**src/rtl/regmap_spi_initiator.sv**
```systemverilog
`timescale 1ns/1ps
// SPI mode-0 target that turns one host frame into one register-map access.
// All SPI pins are oversampled in clk_i; a frame is R/W, address, then data
// (write) or read data returned on MISO.
module regmap_spi_initiator #(
  parameter int ADDR_WIDTH = 7,
  parameter int DATA_WIDTH = 8,
  parameter int WR_HOLD    = 4,
  parameter int WR_GAP     = 4,
  parameter int RD_LAT     = 3
) (
  input  logic                  clk_i,
  input  logic                  rst_i,
  input  logic                  sclk_i,
  input  logic                  cs_n_i,
  input  logic                  mosi_i,
  output logic                  miso_o,
  output logic [ADDR_WIDTH-1:0] addr_o,
  output logic [DATA_WIDTH-1:0] write_data_o,
  output logic                  write_en_o,
  output logic                  read_en_o,
  input  logic [DATA_WIDTH-1:0] read_data_i,
  output logic                  busy_o,
  output logic                  frame_err_o
);

  localparam int FW   = 1 + ADDR_WIDTH + DATA_WIDTH;
  localparam int BW   = $clog2(FW + 1);
  localparam int SW   = (ADDR_WIDTH + 1 > DATA_WIDTH) ? ADDR_WIDTH + 1 : DATA_WIDTH;
  localparam int TMAX = (WR_HOLD > WR_GAP) ? ((WR_HOLD > RD_LAT) ? WR_HOLD : RD_LAT)
                                           : ((WR_GAP > RD_LAT) ? WR_GAP : RD_LAT);
  localparam int CW   = $clog2(TMAX + 1);

  typedef enum logic [2:0] {
    S_IDLE, S_CMD, S_RD_REQ, S_RD_OUT, S_WR_DATA, S_WR_PULSE, S_WR_GAP, S_DONE
  } state_t;

  // Pin order in the synchroniser bank: 0 = sclk, 1 = cs_n, 2 = mosi.
  // cs_n idles high, so its flops come out of reset as 1.
  localparam logic [2:0] SYNC_RST = 3'b010;

  logic [2:0] pin_raw;
  logic [2:0] pin_sync;
  assign pin_raw = {mosi_i, cs_n_i, sclk_i};

  genvar gi;
  for (gi = 0; gi < 3; gi++) begin : g_sync
    logic meta_q;
    logic stab_q;
    // Two-flop synchroniser for one asynchronous SPI pin
    always_ff @(posedge clk_i or posedge rst_i) begin
      if (rst_i) begin
        meta_q <= SYNC_RST[gi];
        stab_q <= SYNC_RST[gi];
      end else begin
        meta_q <= pin_raw[gi];
        stab_q <= meta_q;
      end
    end
    assign pin_sync[gi] = stab_q;
  end

  logic sclk_s, cs_s, mosi_s;
  assign sclk_s = pin_sync[0];
  assign cs_s   = pin_sync[1];
  assign mosi_s = pin_sync[2];

  logic sclk_dly_q, cs_dly_q;
  // Delayed copies of the synced sclk / cs_n for edge detection
  always_ff @(posedge clk_i or posedge rst_i) begin
    if (rst_i) begin
      sclk_dly_q <= 1'b0;
      cs_dly_q   <= 1'b1;
    end else begin
      sclk_dly_q <= sclk_s;
      cs_dly_q   <= cs_s;
    end
  end

  logic sclk_rise, sclk_fall, cs_fall;
  assign sclk_rise = sclk_s & ~sclk_dly_q;
  assign sclk_fall = ~sclk_s & sclk_dly_q;
  assign cs_fall   = ~cs_s & cs_dly_q;

  state_t                state_q, state_d;
  logic [BW-1:0]         bit_cnt_q, bit_cnt_d;
  logic [CW-1:0]         cnt_q, cnt_d;
  logic [SW-2:0]         sh_q, sh_d;
  logic [SW-1:0]         sh_next;
  logic [DATA_WIDTH-1:0] tx_q, tx_d;
  logic [ADDR_WIDTH-1:0] addr_q, addr_d;
  logic [DATA_WIDTH-1:0] wdata_q, wdata_d;
  logic                  abort_q, abort_d;
  logic                  ferr_q, ferr_d;
  logic                  miso_q, miso_d;
  logic                  wen_q, wen_d;
  logic                  ren_q, ren_d;
  logic                  busy_q, busy_d;
  logic                  abort_now;

  // The shifter keeps the previous bits; sh_next is the word including this bit.
  assign sh_next   = {sh_q, mosi_s};
  // cs_n already seen high during an unfinishable bus sequence
  assign abort_now = abort_q | cs_s;

  // Frame sequencing: next state, datapath captures and registered strobes
  always_comb begin
    state_d   = state_q;
    bit_cnt_d = bit_cnt_q;
    cnt_d     = cnt_q;
    sh_d      = sh_q;
    tx_d      = tx_q;
    addr_d    = addr_q;
    wdata_d   = wdata_q;
    abort_d   = abort_q;
    ferr_d    = ferr_q;
    miso_d    = 1'b0;
    case (state_q)
      S_IDLE: begin
        if (cs_fall) begin
          bit_cnt_d = '0;
          ferr_d    = 1'b0;
          abort_d   = 1'b0;
          state_d   = S_CMD;
        end
      end
      S_CMD: begin
        if (cs_s) begin
          ferr_d  = 1'b1;
          state_d = S_IDLE;
        end else if (sclk_rise) begin
          sh_d      = sh_next[SW-2:0];
          bit_cnt_d = bit_cnt_q + 1'b1;
          if (bit_cnt_q == BW'(ADDR_WIDTH)) begin
            addr_d  = sh_next[ADDR_WIDTH-1:0];
            cnt_d   = '0;
            state_d = sh_next[ADDR_WIDTH] ? S_WR_DATA : S_RD_REQ;
          end
        end
      end
      S_RD_REQ: begin
        if (cs_s) begin
          ferr_d  = 1'b1;
          abort_d = 1'b1;
        end
        cnt_d = cnt_q + 1'b1;
        if (cnt_q == CW'(RD_LAT - 1)) begin
          tx_d    = read_data_i;
          state_d = abort_now ? S_IDLE : S_RD_OUT;
        end
      end
      S_RD_OUT: begin
        miso_d = miso_q;
        if (cs_s) begin
          ferr_d  = 1'b1;
          miso_d  = 1'b0;
          state_d = S_IDLE;
        end else begin
          if (sclk_fall) begin
            miso_d = tx_q[DATA_WIDTH-1];
            tx_d   = {tx_q[DATA_WIDTH-2:0], 1'b0};
          end
          if (sclk_rise) begin
            bit_cnt_d = bit_cnt_q + 1'b1;
            if (bit_cnt_q == BW'(FW - 1)) begin
              miso_d  = 1'b0;
              state_d = S_DONE;
            end
          end
        end
      end
      S_WR_DATA: begin
        if (cs_s) begin
          ferr_d  = 1'b1;
          state_d = S_IDLE;
        end else if (sclk_rise) begin
          sh_d      = sh_next[SW-2:0];
          bit_cnt_d = bit_cnt_q + 1'b1;
          if (bit_cnt_q == BW'(FW - 1)) begin
            wdata_d = sh_next[DATA_WIDTH-1:0];
            cnt_d   = '0;
            state_d = S_WR_PULSE;
          end
        end
      end
      S_WR_PULSE: begin
        if (cs_s) begin
          ferr_d  = 1'b1;
          abort_d = 1'b1;
        end
        cnt_d = cnt_q + 1'b1;
        if (cnt_q == CW'(WR_HOLD - 1)) begin
          cnt_d   = '0;
          state_d = S_WR_GAP;
        end
      end
      S_WR_GAP: begin
        if (cs_s) begin
          ferr_d  = 1'b1;
          abort_d = 1'b1;
        end
        cnt_d = cnt_q + 1'b1;
        if (cnt_q == CW'(WR_GAP - 1)) begin
          state_d = abort_now ? S_IDLE : S_DONE;
        end
      end
      S_DONE: begin
        if (cs_s) state_d = S_IDLE;
      end
      default: state_d = S_IDLE;
    endcase
    // Strobes are registered and line up exactly with the state they belong to
    wen_d  = (state_d == S_WR_PULSE);
    ren_d  = (state_d == S_RD_REQ);
    busy_d = wen_d | ren_d | (state_d == S_WR_GAP);
  end

  // State and datapath registers
  always_ff @(posedge clk_i or posedge rst_i) begin
    if (rst_i) begin
      state_q   <= S_IDLE;
      bit_cnt_q <= '0;
      cnt_q     <= '0;
      sh_q      <= '0;
      tx_q      <= '0;
      addr_q    <= '0;
      wdata_q   <= '0;
      abort_q   <= 1'b0;
      ferr_q    <= 1'b0;
      miso_q    <= 1'b0;
      wen_q     <= 1'b0;
      ren_q     <= 1'b0;
      busy_q    <= 1'b0;
    end else begin
      state_q   <= state_d;
      bit_cnt_q <= bit_cnt_d;
      cnt_q     <= cnt_d;
      sh_q      <= sh_d;
      tx_q      <= tx_d;
      addr_q    <= addr_d;
      wdata_q   <= wdata_d;
      abort_q   <= abort_d;
      ferr_q    <= ferr_d;
      miso_q    <= miso_d;
      wen_q     <= wen_d;
      ren_q     <= ren_d;
      busy_q    <= busy_d;
    end
  end

  assign miso_o       = miso_q;
  assign addr_o       = addr_q;
  assign write_data_o = wdata_q;
  assign write_en_o   = wen_q;
  assign read_en_o    = ren_q;
  assign busy_o       = busy_q;
  assign frame_err_o  = ferr_q;

endmodule

```
**config.mk**
```make
export PLATFORM = ihp-sg13g2
export DESIGN_NAME = regmap_spi_initiator
export DESIGN_NICKNAME = d
export VERILOG_FILES = /design/src/rtl/regmap_spi_initiator.sv
export SDC_FILE = /design/constraint.sdc
export NUM_CORES = 1
export LEC_CHECK = 0
export BUFFER_PORTS_ARGS = -buffer_cell sg13g2_buf_2
export CELL_PAD_IN_SITES_DETAIL_PLACEMENT = 2
export CELL_PAD_IN_SITES_GLOBAL_PLACEMENT = 2
export CORE_MARGIN = 20
export CORE_UTILIZATION = 40
export CTS_BUF_LIST = sg13g2_buf_2 sg13g2_buf_4 sg13g2_buf_8
export CTS_CLUSTER_DIAMETER = 120
export DETAILED_ROUTE_END_ITERATION = 12
export PLACE_DENSITY_LB_ADDON = 0.1
export SKIP_LAST_GASP = 1
export SLEW_MARGIN = 10
export SYNTH_ARGS = -nofsm -noshare
export SYNTH_HDL_FRONTEND = slang
export SYNTH_SLANG_ARGS = --single-unit
```
**constraint.sdc**
```tcl
create_clock -name clk_i -period 1.65 [get_ports clk_i]
set_input_delay 0.165 -clock clk_i [delete_from_list [all_inputs] [get_ports clk_i]]
set_output_delay 0.165 -clock clk_i [all_outputs]
set_load 0.05 [all_outputs]
```
==> results.md, run 1 <==
* Status: finished clean
* Post-route minimum period at 1410 ps
* Placed Cells at 265
* Sequential area share after synthesis at 0.574
* Part of the cycle the worst path needs at 0.856
* Chip Height at 148 um
* Metal2 WL at 4890 um
* GP Congestion at 0.505
* Tot Pwr at 2.50 mW
* Setup TNS at 0 ps
* CTS Sinks at 55
* Max VDD drop at 2.65 mV
* Largest area contributor in the netlist: dfrbpq_1
* TAP cells at 0
* Kind of critical path: reg2reg
* Maximum fanout along the worst path at 8
* Detailed-route via count at 1,776
* Yosys cell types at 30
* Critical path capture point type: register
* Max-fanout violation count at 0
* Routed length per instance at 31.3 um
* Pin count of the biggest net entering global routing at 9
* Final ANT Viol Nets at 0
* # Post-CTS Setup Buffers at 0
* Top cells by count, synth: 55 x dfrbpq_1, 38 x mux2_1, 13 x o21ai_1
* Share of post-route cells with drive strength above 1 at 0.202
* Root buf cell: buf_4
* Type of origin of the critical path: register
* Rel. slew slack at 0.765
* WP data required at 1770 ps
* 1st-pass router iterations at 3
* Die area at 0.0220 sq mm
* I/O Buffers at 32
* Total core area at 0.0110 sq mm
* DR WL Metal4 at 5 um
* Ys flop type: dfrbpq_1
* GRT Overall Usage at 0.0558
* Ant. Diodes at 0
* Pins Over Slew Limit at 0
* CTS tree: done
* I/O Pins at 33
* Synth top area cells: dfrbpq_1 57%, mux2_1 15%, nand3b_1 3.0%
* Leak at 387 nW
* Unrepaired setup endpoints after global routing: no
* First-pass GRT wire length at 13,600 um
* Mean Syn Cell Area at 21.1 sq um
* Reg clk slew, reported paths at 50 ps
* DP Wirelength at 6730 um
* Worst Hold Class: in2reg
* CTS H-Tree Depth at 3
* WP buf/inv at 0
* Register-to-register setup slack at 240 ps
* Worst-Margin Slew at 590 ps
* DR vias/cell at 6.41
* CP max-delay cell: o21ai_1
* Post-CTS sizing at 0
* Syn Inst Count at 223
* Total CTS buffers at 9
* DRC violations left at 0
* Hold Slack at 35.9 ps
* Cell Pwr Density at 482 mW/mm^2
* Arrival time worst endpoint at 1530 ps
* Initial Util at 0.426
* Post-Syn Area at 0.00470 sq mm
* Cell with the most instances after synthesis: dfrbpq_1
* Skew final at 6.89 ps
* Final Hold Fails at 0
* Initial antenna violation count at 0
* Dpl cell area at 0.00502 sq mm
* Synthesized netlist net count at 236
* GRT overflow at 0
* CTS Buffer Depth at 2
* Worst-path cell chain: nor2b_1, nand2_1, o21ai_1, mux2_1
* Metal3 wire len at 3770 um
* WL final at 8660 um
* Setup violations, final at 0
* Final Cell Area at 0.00519 sq mm
* Post-synthesis register bit count at 55
* CP peak stage delay at 490 ps
* Final nets at 291
* Max-cap viol count at 0
* Cell family with most CP delay: compound AO/OA/AOI/OAI gates
* Initial DRC count at 52
* Synth top area share at 0.574
* DIE WIDTH at 148 um
* Clock Latency Late Sink at 240 ps
* Post-route insts no fill at 277
* Area Overhead vs Synth at 10.4%
* Synth warn at 1
* Vias in the first global route at 2,006
* # rows at 27
* Fmax at 708 MHz
==> flip-flops by register name, indices dropped and copies added, names as in the netlist, 2 cells and up <==
signal         flops
tx_q               8
write_data_o       8
addr_o             7
sh_q               7
bit_cnt_q          5
cnt_q              3
g_sync.meta_q      3
state_q            3
g_sync.stab_q      2
==> metrics by stage <==
stage	util	setup slack [ps]
after global routing	0.470	115
after detailed placement	0.455	228
after floorplan	-	314
after global placement	0.455	304
final	0.470	238
after CTS	0.469	206
==> power breakdown <==
group	internal (mW)	switching, mW
Clock	0.203	0.269
Combinational	0.0573	0.0727
Sequential	1.86	0.0354
==> final cells by class <==
class,instances,area [sq um]
flip-flops and latches,55,2690
fillers,668,5840
clock inverters,1,5.44
multi-input cells,149,1830
clock buffers,9,131
inverters,11,63.5
repair buffers,52,459
==> final timing paths <==
| path | from | to | cells after the start |
|---|---|---|---|
| min in group asynchronous | rst_i | g_sync[2].meta_q | 2 |
| min | cs_n_i | g_sync[1].meta_q | 2 |
| min reg2reg | g_sync[2].meta_q | g_sync[2].stab_q | 0 |
| max | cnt_q[1] | tx_q[4] | 4 |
| max reg2reg | cnt_q[1] | tx_q[4] | 4 |
| max in group asynchronous | rst_i | read_en_o | 4 |
==> cell families after synthesis <==
group                  count (synthesis)  share of synthesized area
AND/OR/NAND/NOR                       81                      0.178
flip-flops                            55                      0.574
AO/OA/AOI/OAI                         25                     0.0498
XOR/XNOR                               5                     0.0155
multiplexers                          38                      0.147
buffers and inverters                 19                     0.0359
==> routing by layer <==
metal | vias up | track usage | part of all wire
Metal2 | 833 | 0.140 | 0.56
Metal4 | 0 | 0 | 0.00058
Metal5 | - | 0 | 0
Metal3 | 2 | 0.0891 | 0.44
Metal1 | 941 | - | -
==> timing repair <==
item	CTS	global route
endpoints found under the hold margin	1	1
setup endpoints to repair	0	0
hold buffers	1	1
==> cells in the final DEF, fill, tap and decap left out <==
| cell | n |
|---|---|
| nand3b_1 | 11 |
| nand2_1 | 7 |
| nor2b_1 | 6 |
| nand4_1 | 7 |
| nor4_2 | 2 |
| nor2_2 | 2 |
| nand3_1 | 10 |
| nand2b_2 | 1 |
| nor2_1 | 9 |
| and2_1 | 4 |
| nor3_2 | 3 |
| inv_2 | 2 |
| nor4_1 | 4 |
| dlygate4sd3_1 | 2 |
| nand2b_1 | 5 |
| buf_1 | 15 |
| a21o_1 | 2 |
| or2_1 | 1 |
| mux2_1 | 38 |
| inv_1 | 10 |
| xnor2_1 | 1 |
| buf_2 | 35 |
| a21oi_1 | 10 |
| o21ai_1 | 13 |
| xor2_1 | 4 |
| nor3_1 | 4 |
| and3_1 | 3 |
| nand2_2 | 2 |
| dfrbpq_1 | 55 |
| buf_4 | 9 |
Power figures use the tool's default switching activity.
==> run 2: changes to the inputs <==
Settings changed: GPL_TIMING_DRIVEN set to 0, SETUP_SLACK_MARGIN set to 0.2.
==> run 2 against run 1 <==
Die area did not move. Global-route usage rose by 0.16 points. Clock-buffer cell count did not move. Final cell count rose by 0.36%. Largest cell class unchanged. Highest routed layer unchanged.
==> results.md, run 2 (synthesized netlist as in run 1, its figures left out) <==
* Status: finished clean
* Setup violations, final at 0
* Dpl cell area at 0.00507 sq mm
* CP max-delay cell: dfrbpq_1
* Commonest non-fill, non-tap cells in the layout: 55 x dfrbpq_1, 38 x mux2_1, 34 x buf_2
* Vias in the first global route at 2,071
* Final nets at 292
* Reg clk slew, reported paths at 50 ps
* GRT Overall Usage at 0.0574
* First-pass GRT wire length at 14,100 um
* Post-route minimum period at 1340 ps
* CTS Sinks at 55
* Leak at 385 nW
* # rows at 27
* Total core area at 0.0110 sq mm
* Unrepaired setup endpoints after global routing: no
* GRT overflow at 0
* Detailed-route via count at 1,823
* Max VDD drop at 3.65 mV
* DP Wirelength at 6740 um
* I/O Buffers at 32
* 1st-pass router iterations at 4
* Max-fanout violation count at 0
* CP peak stage delay at 260 ps
* DIE WIDTH at 148 um
* WP data required at 1760 ps
* Kind of critical path: reg2reg
* Tot Pwr at 2.51 mW
* Share of post-route cells with drive strength above 1 at 0.216
* Worst Hold Class: in2reg
* Arrival time worst endpoint at 1450 ps
* Ant. Diodes at 0
* Pins Over Slew Limit at 0
* Placed Cells at 267
* Skew final at 6.93 ps
* Initial antenna violation count at 0
* Cell internal pwr at 2.12 mW
* CTS H-Tree Depth at 3
* Fmax at 746 MHz
* Worst-path cell chain: buf_4, buf_1, xor2_1, nand4_1, buf_2, mux2_1
* CTS Buffer Depth at 2
* Rel. slew slack at 0.818
* Hold Slack at 25.5 ps
* Final Cell Area at 0.00523 sq mm
* Maximum fanout along the worst path at 8
* Chip Height at 148 um
* TAP cells at 0
* Comb pwr share at 0.054
* Total CTS buffers at 9
* CTS tree: done
* Pin count of the biggest net entering global routing at 9
* I/O Pins at 33
* DRC violations left at 0
* Cell Pwr Density at 479 mW/mm^2
* Part of the cycle the worst path needs at 0.812
* GP Congestion at 0.507
* WL final at 8820 um
* Initial Util at 0.426
* Final Hold Fails at 0
* Switching Fraction at 0.153
* Metal2 WL at 4850 um
* Clock power frac at 0.189
* Critical path capture point type: register
* DR vias/cell at 6.56
* Root buf cell: buf_4
* Routed length per instance at 31.7 um
* DR WL Metal4 at 120 um
* Metal3 wire len at 3850 um
* Area Overhead vs Synth at 11.3%
* Post-route insts no fill at 278
* Type of origin of the critical path: register
* WP buf/inv at 3
* Clock Latency Late Sink at 230 ps
* Worst-Margin Slew at 457 ps
* Die area at 0.0220 sq mm
* Final ANT Viol Nets at 0
* Flop pwr share at 0.757
* Fill count at 676
* Psw at 0.383 mW
* Max-cap viol count at 0
* Initial DRC count at 54
* Commonest non-fill, non-tap cell in the layout: dfrbpq_1
* Cell family with most CP delay: buffers and inverters
-- run 2: changes by cell type in the layout (fill, tap and decap cells not counted), sizes merged --
cell	delta
dlygate4sd3	-1
buf	+2
-- run 2: power by group through the flow --
stage | registers, mW | clock network [mW] | logic [mW]
6_report | 1.90 | 0.474 | 0.134
5_1_grt | 1.90 | 0.543 | 0.149
4_1_cts | 1.90 | 0.496 | 0.135
3_5_place_dp | 1.92 | 0 | 0.135
3_3_place_gp | 1.93 | 0 | 0.122
2_1_floorplan | 1.92 | 0 | 0.0850
-- run 2: area by class of cell --
| cell class | instances | area [sq um] | area share |
|---|---|---|---|
| Clock inverter | 1 | 5.44 | 0.00104 |
| Multi-Input combinational cell | 149 | 1830 | 0.351 |
| Sequential cell | 55 | 2690 | 0.515 |
| Inverter | 11 | 63.5 | 0.0121 |
| Timing Repair Buffer | 45 | 394 | 0.0753 |
| Clock buffer | 9 | 131 | 0.0250 |
| Buffer | 8 | 107 | 0.0205 |
-- run 2: routing by layer --
metal,track usage,vias up,part of all wire
Metal1,-,943,-
Metal2,0.144,867,0.55
Metal3,0.0907,13,0.44
Metal4,0.00106,0,0.014
Metal5,0,-,0
-- run 2: final timing paths --
check | from | end | slack, ps | depth (start not counted)
max | state_q[0] | sh_q[3] | 310 | 6
min reg2reg | g_sync[1].meta_q | cs_s | 200 | 0
max reg2reg | state_q[0] | sh_q[3] | 310 | 6
min | mosi_i | g_sync[2].meta_q | 30 | 1
min in group asynchronous | rst_i | write_en_o | 300 | 3
max in group asynchronous | rst_i | bit_cnt_q[2] | 740 | 5
-- run 2: metrics by stage --
step | setup TNS (ps) | utilization | worst slack [ps]
floorplan | 0 | - | 314
global placement | -5750 | 0.452 | -115
detailed placement | 0 | 0.460 | 279
CTS | 0 | 0.473 | 248
global route | 0 | 0.474 | 215
finish | 0 | 0.474 | 310
-- run 2: repair_timing --
| action | CTS | global route |
|---|---|---|
| hold buffers | 0 | 1 |
| setup buffers | 0 | 0 |
| hold endpoints to repair | 0 | 1 |
| gates resized for setup | 0 | 1 |
| endpoints found under the setup margin | 0 | 7 |
==> run 3: changes to the inputs <==
Settings changed: ABC_AREA set to 1, CORE_UTILIZATION 40 to 35.
Clock period 1.65 ns to 1.2 ns, I/O delays scaled along.
==> run 3 against run 2 <==
The flow now finishes with violations (negative setup slack). Die area up 8.4%. Flip-flop and latch count unchanged. Worst hold slack improved by 29 ps. Final cell count rose by 47%. Clock power rose by 41%. Setup slack worse by 320 ps. Sequential share of layout area down 7.3 points. Synthesized area shrank 2.4%. Maximum frequency rose by 11%. Synthesized cell count is 29% higher. Register-to-register slack got worse by 320 ps. Highest routed layer unchanged.
==> results.md, run 3 <==
* Mean Syn Cell Area at 15.9 sq um
* Ant. Diodes at 0
* Final Hold Fails at 0
* WP buf/inv at 5
* Fmax at 828 MHz
* Status: finished with violations
* Worst Hold Class: in2reg
* Register-to-register setup slack at -8 ps
* Cell with the most instances after synthesis: nand2_1
* XOR/XNOR Fraction of Synth Area at 0
* Total core area at 0.0125 sq mm
* Cell family with most CP delay: buffers and inverters
* Clock Latency Late Sink at 230 ps
* Die area at 0.0239 sq mm
* Routed length per instance at 26.2 um
* CTS H-Tree Depth at 3
* CTS Sinks at 55
* DP Wirelength at 7110 um
* CP peak stage delay at 190 ps
* Type of origin of the critical path: register
* CTS tree: done
* Initial DRC count at 98
* WP data required at 1310 ps
* Share of post-route cells with drive strength above 1 at 0.341
* Total CTS buffers at 9
* Leak at 428 nW
* Synth top area share at 0.588
* Simple-Gate Fraction of Synth Area at 0.214
* Maximum fanout along the worst path at 7
* Critical path capture point type: register
* Hold Slack at 54.1 ps
* DR WL Metal4 at 123 um
* Root buf cell: buf_4
* Yosys cell types at 22
* First-pass GRT wire length at 16,300 um
* # rows at 29
* CP max-delay cell: dfrbpq_1
* Arrival time worst endpoint at 1320 ps
* Initial antenna violation count at 0
* Kind of critical path: reg2reg
* Largest area contributor in the netlist: dfrbpq_1
* Area Overhead vs Synth at 33.3%
* Final WS setup at -8.05 ps
* I/O Pins at 33
* Worst-path cell chain: buf_8, buf_16, inv_2, nand3_1, buf_2, nand2_2, nand2_2, nand2_2, a21oi_2, buf_2, nand2_1, o21ai_1
* Syn Inst Count at 288
* Final nets at 424
* Post-route insts no fill at 410
* Vias in the first global route at 2,483
* Part of the cycle the worst path needs at 1.01
* GP Congestion at 0.481
* Sequential area share after synthesis at 0.588
* Ys flop type: dfrbpq_1
* Max-fanout violation count at 0
* Detailed-route via count at 2,247
* Synthesized netlist net count at 301
* Reg clk slew, reported paths at 50 ps
* Metal3 wire len at 4220 um
* Unrepaired setup endpoints after global routing: yes
* Pin count of the biggest net entering global routing at 9
* Setup violations, final at 4
* I/O Buffers at 32
* Post-synthesis mux area share at 0
* Synth top area cells: dfrbpq_1 59%, nand2_1 9.3%, o21ai_1 7.5%
* Synth warn at 1
* Post-Syn Area at 0.00458 sq mm
* Initial Util at 0.366
* Commonest non-fill, non-tap cell in the layout: buf_1
* Compound-Gate Fraction of Synth Area at 0.127
* Top cells by count, synth: 59 x nand2_1, 55 x dfrbpq_1, 39 x inv_1
* Fill count at 815
* Failing checks: negative setup slack
* GRT Overall Usage at 0.0604
* TAP cells at 0
* Worst-Margin Slew at 249 ps
* Post-synthesis register bit count at 55
* Max VDD drop at 6.08 mV
* Placed Cells at 336
* Commonest non-fill, non-tap cells in the layout: 55 x buf_1, 51 x nand2_1, 49 x dfrbpq_1
* Post-route minimum period at 1210 ps
* Tot Pwr at 3.70 mW
* DR vias/cell at 5.48
* CTS Buffer Depth at 2
* DIE WIDTH at 154 um
* Chip Height at 154 um
* Cell mode on critical path: nand2_2
* Final ANT Viol Nets at 0
* Skew final at 7.17 ps
* Pins Over Slew Limit at 0
* Cell Pwr Density at 606 mW/mm^2
* DRC violations left at 0
* WL final at 10,800 um
* 1st-pass router iterations at 4
* Metal2 WL at 6410 um
* Max-cap viol count at 0
* Rel. slew slack at 0.901
* Main combinational cell family by area after synthesis: simple AND/OR/NAND/NOR gates
* GRT overflow at 0
## run 3: cell types whose count changed in the layout (fill, tap and decap cells not counted), sizes merged, moves of 10 or more
cell | previous run | this run
nand2 | 9 | 65
inv | 12 | 43
nor2 | 11 | 29
o21ai | 13 | 38
nand3b | 11 | 1
mux2 | 38 | 0
buf | 61 | 125
## run 3: logic make-up (layout without fill, tap and decap cells)
logic type,Yosys count,count (layout)
buf+inv,49,171
flops,55,55
compound gates,62,62
simple gates,122,122
## run 3: final timing paths
check,cells past startpoint,start,to
min in group asynchronous,3,rst_i,write_data_o[7]
setup reg to reg,12,state_q[0],bit_cnt_q[2]
max in group asynchronous,5,rst_i,addr_o[6]
hold reg to reg,0,g_sync[1].meta_q,cs_s
hold / removal,3,read_data_i[0],tx_q[0]
setup / recovery,12,state_q[0],bit_cnt_q[2]
## run 3: cell type report
class                      count  area (sq um)  area share
timing repair buffer         112          1140       0.186
buffer                         7           125      0.0205
clock inverter                 1          5.44    0.000891
multi-input combinational    184          1760       0.288
inverter                      42           247      0.0404
sequential                    55          2710       0.443
clock buffer                   9           131      0.0214
## run 3: routing by layer
layer	track usage	vias up	part of all wire
Metal4	0	0	0.011
Metal2	0.160	1014	0.60
Metal3	0.0903	20	0.39
Metal1	-	1213	-
Metal5	0	-	0
## run 3: where the power goes
group,total (mW),internal (mW),switching [mW]
sequential,2.65,2.59,0.0586
clock,0.667,0.280,0.387
combinational,0.386,0.157,0.229
## run 3: worst reg2reg max path: cells and delay by family, from the launching register on
kind | cells | stage delay, ps
AOI/OAI and AO/OA | 2 | 180
and+or+nand+nor | 5 | 310
DFF | 1 | 190
buffers and inverters | 5 | 400
## run 3: repair_timing
| action | 4_1_cts | 5_1_grt |
|---|---|---|
| hold endpoints to repair | 3 | 0 |
| resized for setup | 62 | 37 |
| setup endpoints to repair | 47 | 46 |
| hold buffers | 3 | 0 |
| pin swaps | 24 | 21 |
| setup buffers | 45 | 16 |
## run 3: per-stage QoR
step	instance area [sq um]	setup slack, ps	setup TNS, ps	utilization
detailed placement	4990	-515	-11040	0.399
floorplan	4590	132	0	-
CTS	5810	14.0	0	0.464
global placement	4880	-143	-2970	0.389
finish	6110	-8.05	-19.0	0.488
global route	6110	-113	-1570	0.488
